==> config.mk <==
export PLATFORM = ihp-sg13g2
export DESIGN_NAME = crc_share_sched
export DESIGN_NICKNAME = d
export VERILOG_FILES = /design/src/rtl/crc_share_sched.sv
export SDC_FILE = /design/constraint.sdc
export NUM_CORES = 1
export LEC_CHECK = 0
export ABC_AREA = 1
export BUFFER_PORTS_ARGS = -buffer_cell sg13g2_buf_1
export CAP_MARGIN = 25
export CORE_ASPECT_RATIO = 1.4
export CORE_MARGIN = 20
export CORE_UTILIZATION = 39
export DETAILED_ROUTE_END_ITERATION = 8
export MAX_ROUTING_LAYER = Metal4
export SYNTH_ARGS = -nofsm -noshare
export SYNTH_HDL_FRONTEND = slang
export SYNTH_SLANG_ARGS = --single-unit
==> constraint.sdc <==
create_clock -name clk_2 -period 1.15 [get_ports clk_2]
set_input_delay 0.1725 -clock clk_2 [delete_from_list [all_inputs] [get_ports clk_2]]
set_output_delay 0.1725 -clock clk_2 [all_outputs]
set_load 0.005 [all_outputs]
==> src/rtl/crc_share_sched.sv <==
// crc_share_sched: one bit-serial CRC-8 / CRC-5 engine shared by two requesters.
// Round-robin arbitration with a valid/ready handshake, MSB-first serial
// division, then a single-cycle result strobe. Mode 0 appends the CRC to the
// data; mode 1 checks the trailing CRC and reports all zeros (pass) or all
// ones (fail).
module crc_share_sched #(
  parameter int         MSG_W     = 60,
  parameter logic [8:0] CRC8_POLY = 9'h131,
  parameter logic [5:0] CRC5_POLY = 6'h2B
) (
  input  logic             clk_2,
  input  logic             rst_n,
  input  logic             req0_valid,
  output logic             req0_ready,
  input  logic             req0_mode,
  input  logic             req0_crc,
  input  logic [MSG_W-1:0] req0_msg,
  input  logic             req1_valid,
  output logic             req1_ready,
  input  logic             req1_mode,
  input  logic             req1_crc,
  input  logic [MSG_W-1:0] req1_msg,
  output logic             out_valid,
  output logic             out_id,
  output logic [MSG_W-1:0] out
);

  typedef enum logic [1:0] {
    IDLE  = 2'd0,
    SHIFT = 2'd1,
    DONE  = 2'd2
  } state_t;

  // Bit index of the first (most significant) data bit for each CRC width.
  localparam logic [5:0] CNT_START8 = 6'd51;
  localparam logic [5:0] CNT_START5 = 6'd54;

  state_t             state;
  state_t             state_next;
  logic               last_grant;
  logic               mode_q;
  logic               crc_q;
  logic               id_q;
  logic [MSG_W-1:0]   data_q;
  logic [7:0]         chk_q;
  logic [7:0]         rem;
  logic [7:0]         rem_next;
  logic [5:0]         cnt;

  logic               grant0;
  logic               grant1;
  logic               accept;
  logic               sel_mode;
  logic               sel_crc;
  logic [MSG_W-1:0]   sel_msg;
  logic [MSG_W-1:0]   sel_data;
  logic               data_bit;
  logic               fb;
  logic               match;

  // Round-robin grant: a lone requester wins; on a tie the one not served last wins.
  always_comb begin
    grant0 = 1'b0;
    grant1 = 1'b0;
    if (req0_valid && req1_valid) begin
      grant0 = last_grant;
      grant1 = !last_grant;
    end else begin
      grant0 = req0_valid;
      grant1 = req1_valid;
    end
  end

  assign accept     = (state == IDLE) && (grant0 || grant1);
  assign req0_ready = rst_n && (state == IDLE) && grant0;
  assign req1_ready = rst_n && (state == IDLE) && grant1;

  // Pick the winner's operands and right-align the data portion for check jobs.
  always_comb begin
    sel_mode = req0_mode;
    sel_crc  = req0_crc;
    sel_msg  = req0_msg;
    if (grant1) begin
      sel_mode = req1_mode;
      sel_crc  = req1_crc;
      sel_msg  = req1_msg;
    end
    sel_data = sel_msg;
    if (sel_mode) begin
      sel_data = sel_crc ? (sel_msg >> 5) : (sel_msg >> 8);
    end
  end

  // One step of the MSB-first serial division for the selected polynomial.
  always_comb begin
    data_bit = data_q[cnt];
    fb       = 1'b0;
    rem_next = rem;
    if (crc_q) begin
      fb       = rem[4] ^ data_bit;
      rem_next = {3'b000, {rem[3:0], 1'b0} ^ (fb ? CRC5_POLY[4:0] : 5'h00)};
    end else begin
      fb       = rem[7] ^ data_bit;
      rem_next = {rem[6:0], 1'b0} ^ (fb ? CRC8_POLY[7:0] : 8'h00);
    end
  end

  // FSM state register.
  always_ff @(posedge clk_2 or negedge rst_n) begin
    if (!rst_n) begin
      state <= IDLE;
    end else begin
      state <= state_next;
    end
  end

  // FSM next state: accept in IDLE, shift until bit 0 is consumed, one DONE cycle.
  always_comb begin
    state_next = state;
    case (state)
      IDLE: begin
        if (accept) begin
          state_next = SHIFT;
        end
      end
      SHIFT: begin
        if (cnt == 6'd0) begin
          state_next = DONE;
        end
      end
      DONE: begin
        state_next = IDLE;
      end
      default: begin
        state_next = IDLE;
      end
    endcase
  end

  // Job registers: capture operands at the accept edge, then run the division.
  always_ff @(posedge clk_2 or negedge rst_n) begin
    if (!rst_n) begin
      last_grant <= 1'b1;
      mode_q     <= 1'b0;
      crc_q      <= 1'b0;
      id_q       <= 1'b0;
      data_q     <= '0;
      chk_q      <= 8'h00;
      rem        <= 8'h00;
      cnt        <= 6'd0;
    end else if (accept) begin
      last_grant <= grant1;
      mode_q     <= sel_mode;
      crc_q      <= sel_crc;
      id_q       <= grant1;
      data_q     <= sel_data;
      chk_q      <= sel_msg[7:0];
      rem        <= 8'h00;
      cnt        <= sel_crc ? CNT_START5 : CNT_START8;
    end else if (state == SHIFT) begin
      rem <= rem_next;
      if (cnt != 6'd0) begin
        cnt <= cnt - 6'd1;
      end
    end
  end

  // Result formatting: appended CRC for generate, pass/fail pattern for check.
  always_comb begin
    match     = crc_q ? (rem[4:0] == chk_q[4:0]) : (rem == chk_q);
    out_valid = (state == DONE);
    out_id    = 1'b0;
    out       = '0;
    if (out_valid) begin
      out_id = id_q;
      if (!mode_q) begin
        out = crc_q ? {data_q[54:0], rem[4:0]} : {data_q[51:0], rem};
      end else begin
        out = match ? '0 : '1;
      end
    end
  end

endmodule
==> run_results.csv, run 1 <==
group,metric,value,unit
status,status,"complete, but fails checks",
status,violations,"fanout limit, setup timing",
cts,cts_buffers,17,
timing,final-max-slew-violation-count,0,
cts,cts_tree,"done",
pwr,p_leak,891.5,nW
route,drt_drc_violations_left,0,
worst_setup_path,r2r_cells,14,
synth,ys_seq_area_frac,0.3397,
synth,synth_area,0.01269,mm²
worst_setup_path,cp_slowest_stage_delay,0.20,ns
placed_design,dpl_cell_area,0.01651,mm²
min_path,min_path_cells,4,
synth,syn_avg_cell_area,12.05,µm²
final_layout,nFillCells,1562,
cts,cts_buffer_depth,2,
final_layout,drive_gt1_frac,0.2652,
synth,synth_seq_cells,88,
timing,clock.fmax,0.5776,GHz
worst_setup_path,crit_fanout,8,
pwr,power.total,21.49,mW
final_layout,syn_to_final_growth,63.80,%
floorplan,coreArea,0.03163,mm²
grt,grt_max_degree,17,
grt,overflow,0,
placed_design,dp_hpwl,34300,µm
worst_setup_path,worstPathCellList,"xnor2_1, nand3_1, nand2_1, nand4_1, o21ai_1, buf_4, buf_8, buf_16, buf_16, a21oi_2, buf_2",
timing,hold_slack,0.2145,ns
worst_setup_path,crit_type,"flop to output pin",
cts,cts.clk_slew.worst_paths,0.03,ns
route,vias,9816,
final_layout,diodes,0,
final_layout,final_cell_mix,"buf_1 (391), o21ai_1 (236), buf_2 (97)",
floorplan,start_util,0.4012,
route,first_pass_iters,5,
synth,synthCells,1053,
pwr,p_per_area,1034,mW/mm²
worst_setup_path,startpoint_type,"flop",
cts,clk_latency,0.30,ns
worst_setup_path,cpMostUsedCell,"buf_16",
synth,synth_warnings,1,
timing,rsz0062_at_grt,"true",
synth,synth_cell_types,27,
route,wirelength,44350,µm
floorplan,nWellTaps,0,
floorplan,die_area,0.04878,mm²
floorplan,std_cell_rows,55,
floorplan,die_h,253.4,µm
route,routedWlPerCell,27.80,µm
final_layout,final_common_cell,"buf_1",
final_layout,nets,1717,
cts,htreeDepth,4,
timing,tns,-47.82,ns
final_layout,fin_area,0.02079,mm²
timing,drv_fanout,1,
pwr,ir_drop,31810,µV
synth,yosys.area.top_type_share,0.3397,
floorplan,num_io_pins,192,
worst_setup_path,worstPathArrival,1.56,ns
cts,clkSinkCount,88,
job,drv_cap,0,
route,drtIter0Drc,853,
synth,syn_nets,1181,
grt,grt_pass1_wl,64210,µm
synth,synth_top_area_cell,"dfrbpq_1",
timing,worst_slew_pin_slew,0.2623,ns
grt,antenna_found_initial,0,
timing,setup_ws,-0.5812,ns
grt,grt_pass1_vias,9283,
route,ant_nets,0,
timing,maxSlewHeadroom,0.8954,
worst_setup_path,slowest_stage,"dfrbpq_2",
timing,min_period_over_period,1.505,
placed_design,gp_congestion,0.7334,
min_path,min_path_type,"input port to flop",
timing,finClkSkew,0.008196,ns
cts,cts_root_buffer,"buf_8",
synth,ys_top_cells_by_area,"dfrbpq_1 (34%), o21ai_1 (17%), a21oi_1 (8.2%)",
grt,grtUsageTotal,0.1601,
worst_setup_path,required,0.98,ns
timing,hold_violations,0,
route,vias_per_cell,6.154,
floorplan,fp.dieW,192.5,µm
timing,finalCriticalPeriod,1.731,ns
placed_design,port_buffers,191,
worst_setup_path,cp-end-kind,"output pin",
timing,setup_violations,137,
path summary, 6_finish.rpt:
check	start	to	slack (ns)
max	chk_q[6]	out[29]	-0.58
min	req1_msg[7]	chk_q[7]	0.21
max reg2reg	cnt[0]	rem[1]	-0.40
min reg2reg	cnt[5]	state[1]	0.29
max in group asynchronous	rst_n	data_q[40]	0.19
min in group asynchronous	rst_n	data_q[5]	0.28
logic make-up (layout without fill, tap and decap cells):
family,Yosys count,after routing,share of synthesized area
buffers and inverters,209,751,0.1204
xor gates and xnor gates,6,6,0.006863
and+or+nand+nor,305,305,0.1929
muxes,8,8,0.01144
DFF,88,88,0.3397
AOI/OAI and AO/OA,437,437,0.3287
final cells by class:
class | instances | area (µm²) | share of cell area
timing repair buffer | 605 | 7434 | 0.3576
sequential | 88 | 4326 | 0.2081
inverter | 121 | 782.0 | 0.03762
clock buffer | 17 | 749.3 | 0.03604
clock inverter | 8 | 43.55 | 0.002095
multi-input combinational | 756 | 7455 | 0.3586
flip-flops by register name, summed over array words and instances (netlist names):
| name | count |
|---|---|
| state | 2 |
| cnt | 6 |
| chk_q | 8 |
| mode_q | 1 |
| crc_q | 1 |
| data_q | 60 |
| id_q | 1 |
| last_grant | 1 |
| rem | 8 |
where the power goes:
part           internal, mW  switching, mW  total, mW
logic                  5.44           6.19       11.6
clock network          2.10          0.974       3.08
registers              6.14          0.641       6.78
total                  13.7           7.80       21.5
worst max-delay path, delay by kind of cell, from the launching register on:
| kind | cells | cell delay, ns |
|---|---|---|
| buf+inv | 5 | 0.49 |
| xor+xnor | 1 | 0.10 |
| compound gates | 2 | 0.21 |
| simple gates | 3 | 0.26 |
| flops | 1 | 0.20 |
routing by layer:
| layer | global-route usage | part of all wire | wire length [µm] |
|---|---|---|---|
| Metal5 | - | 0 | 0 |
| Metal4 | 0.01050 | 0.085 | 3749 |
| Metal3 | 0.1738 | 0.42 | 18710 |
| Metal2 | 0.2925 | 0.49 | 21890 |
synth_stat cells:
library cell and instances:
o21ai_1 236, a21oi_1 115, inv_1 114, nand2_1 106
dfrbpq_1 88, nor2_1 85, buf_1 61, nand2b_1 60
a22oi_1 59, nand3_1 29, a21o_1 25, buf_2 18
nand2_2 10, mux2_1 8, nor3_1 6, inv_2 5
buf_8 4, nor2_2 4, nor2b_1 4, xnor2_1 4
buf_4 3, buf_16 2, inv_8 2, xor2_1 2
a21oi_2 1, a221oi_1 1, nand4_1 1
what timing repair did:
action                     in CTS  in global routing
pin swaps                      98                101
resized for setup             313                131
hold buffers                    0                  0
setup endpoints to repair     156                150
setup buffers                  74                 40
per-stage QoR:
step	setup slack (ns)	utilization	std cells
2_1_floorplan	-0.07503	-	1053
6_report	-0.5812	0.6572	1595
3_5_place_dp	-0.5939	0.5220	1506
5_1_grt	-0.7176	0.6572	1595
3_3_place_gp	-0.2986	0.5197	1496
4_1_cts	-0.5414	0.6298	1580
(Power assumes the default switching activity.)
==> run 2: changes to the inputs <==
- ABC_AREA: 1 -> not set
==> run_results.csv, run 2 <==
group,metric,value,unit
status,status,"complete, but fails checks",
status,violations,"fanout limit, setup timing",
timing,maxSlewHeadroom,0.9025,
final_layout,top_regs,"data_q (60), chk_q (8), rem (8)",
placed_design,port_buffers,191,
min_path,min_path_cells,4,
grt,grt_pass1_wl,57120,µm
synth,synth_top_area_cell,"dfrbpq_1",
placed_design,placedCellCount,1307,
final_layout,fin_area,0.02163,mm²
final_layout,nFillCells,1724,
final_layout,largest_reg_flops,60,
cts,cts.clk_slew.worst_paths,0.03,ns
timing,finClkSkew,0.003624,ns
worst_setup_path,crit_type,"flop to output pin",
final_layout,stdcell_count,1379,
placed_design,dpl_cell_area,0.01778,mm²
synth,ys_top_cells_by_area,"dfrbpq_1 (31%), mux2_1 (25%), a21oi_1 (7.7%)",
final_layout,nets,1501,
grt,grt_pass1_vias,8063,
synth,yosys.area.top_type_share,0.3114,
synth,synth_warnings,1,
synth,synth_most_common_cell,"mux2_1",
route,wirelength,39570,µm
timing,clock.fmax,0.6214,GHz
timing,finalCriticalPeriod,1.609,ns
floorplan,std_cell_rows,58,
route,drt_drc_violations_left,0,
timing,setup_violations,138,
final_layout,drive_gt1_frac,0.2828,
route,vias,8276,
timing,worst_slew_pin_slew,0.2444,ns
cts,cts_root_buffer,"buf_8",
cts,htreeDepth,4,
worst_setup_path,startpoint_type,"flop",
final_layout,finish.utilization,0.6210,
final_layout,final_common_cell,"buf_1",
timing,setup_ws,-0.4593,ns
route,ant_nets,0,
timing,hold_violations,0,
route,routedWlPerCell,28.69,µm
floorplan,nWellTaps,0,
pwr,p_per_area,925.8,mW/mm²
synth,synthCells,877,
timing,min_period_over_period,1.399,
worst_setup_path,worstPathArrival,1.44,ns
route,first_pass_iters,4,
floorplan,die_h,262.9,µm
floorplan,num_io_pins,192,
grt,overflow,0,
timing,drv_fanout,1,
final_layout,top_register,"data_q",
floorplan,start_util,0.3974,
grt,antenna_found_initial,0,
synth,synth_seq_cells,88,
cts,cts_buffers,17,
worst_setup_path,r2r_cells,9,
synth,ys_seq_area_frac,0.3114,
placed_design,gp_congestion,0.6894,
min_path,min_path_type,"input port to flop",
cts,cts_buffer_depth,2,
route,vias_per_cell,6.001,
timing,final-max-slew-violation-count,0,
worst_setup_path,r2r_slack,-0.34,ns
timing,rsz0062_at_grt,"true",
synth,syn_avg_cell_area,15.78,µm²
worst_setup_path,timing.rr.end,"rem[1]",
worst_setup_path,required,0.98,ns
final_layout,syn_to_final_growth,56.26,%
grt,grtUsageTotal,0.1336,
cts,clk_latency,0.30,ns
grt,grt_max_degree,17,
synth,synth_cell_types,30,
cts,cts_tree,"done",
final_layout,final_cell_mix,"buf_1 (373), mux2_1 (168), nand2b_1 (103)",
worst_setup_path,crit_fanout,8,
placed_design,dp_hpwl,31920,µm
route,drtIter0Drc,452,
floorplan,fp.dieW,199.2,µm
floorplan,coreArea,0.03483,mm²
pwr,ir_drop,11420,µV
min_path,worstHoldStart,"req0_valid",
worst_setup_path,worstReg2RegStart,"cnt[1]",
worst_setup_path,cp-end-kind,"output pin",
pwr,p_leak,1055,nW
final_layout,diodes,0,
synth,syn_nets,1005,
cts,clkSinkCount,88,
min_path,whs_endpoint,"last_grant",
synth,synthTopCellsByCount,"mux2_1 (192), a21oi_1 (118), nand2b_1 (104), dfrbpq_1 (88), o21ai_1 (64)",
synth,synth_area,0.01384,mm²
job,drv_cap,0,
floorplan,die_area,0.05238,mm²
synth,ys.flop_type,"dfrbpq_1",
## run 2: cell count changes after synthesis, moves of 18 or more
| cell | delta |
|---|---|
| a21o_1 | -18 |
| nand2b_1 | +44 |
| o21ai_1 | -172 |
| inv_1 | -108 |
| buf_1 | -18 |
| a22oi_1 | -55 |
| nor2_1 | -28 |
| nand2_1 | -80 |
| mux2_1 | +184 |
| mux4_1 | +18 |
## run 2: layout make-up
type	count	area, µm²	share of cell area
clock inverter	8	43.55	0.002013
clock buffer	17	749.3	0.03464
inverter	7	45.36	0.002097
timing repair buffer	567	7163	0.3312
sequential	88	4327	0.2001
multi-input combinational	692	9301	0.4300
## run 2: power breakdown
| group | total (mW) | switching (mW) | internal, mW |
|---|---|---|---|
| Clock | 3.06 | 0.958 | 2.10 |
| Sequential | 6.31 | 0.461 | 5.85 |
| Combinational | 10.7 | 4.45 | 6.20 |
## run 2: critical path, stage by stage, from the launching register on
cell and delay, ns:
dfrbpq_2 0.19, xor2_1 0.11, nor3_2 0.10, nand3_1 0.13, o21ai_1 0.16, buf_8 0.14
buf_16 0.09, buf_16 0.07, a21oi_2 0.05, buf_2 0.10
## run 2: worst max-delay path by stage
stage | cells past startpoint | to | slack (ns) | start
after floorplan | 10 | rem[0] | -0.14 | cnt[1]
after global placement | 10 | rem[1] | -0.35 | cnt[1]
after CTS | 9 | out[29] | -0.47 | rem[1]
final | 9 | out[54] | -0.46 | chk_q[1]
after global routing | 9 | out[29] | -0.59 | chk_q[1]
after detailed placement | 12 | data_q[39] | -0.55 | req0_valid
## run 2: cells by family (layout without fill, tap and decap cells)
group / after synthesis / count (layout) / synth area share
simple gates: 277 / 277 / 0.1764
compound gates: 194 / 194 / 0.1299
flops: 88 / 88 / 0.3114
xor+xnor: 11 / 11 / 0.01154
buf+inv: 97 / 599 / 0.06947
mux: 210 / 210 / 0.3012
## run 2: through the flow
step	hold WS, ns	setup TNS [ns]	total power [mW]	setup slack, ns
final	0.1648	-41.62	20.03	-0.4593
after global routing	0.1580	-55.62	21.01	-0.5863
after CTS	0.1433	-43.19	19.12	-0.4733
after detailed placement	0.2877	-37.31	15.04	-0.5458
after global placement	0.2832	-28.27	14.87	-0.3455
after floorplan	0.2620	-4.317	11.98	-0.1444
## run 2: metal layers
| layer | vias up | part of all wire | routed length, µm | track usage |
|---|---|---|---|---|
| Metal1 | 4202 | - | - | - |
| Metal2 | 3786 | 0.58 | 22970 | 0.2702 |
| Metal3 | 288 | 0.36 | 14390 | 0.1285 |
| Metal4 | 0 | 0.056 | 2208 | 0.003374 |
| Metal5 | - | 0 | 0 | - |
## run 2: timing repair
action                     CTS  global route
hold buffers                 0             0
setup buffers               42            24
gates resized for setup    214           172
setup endpoints to repair  143           143
pin swaps                   49            64
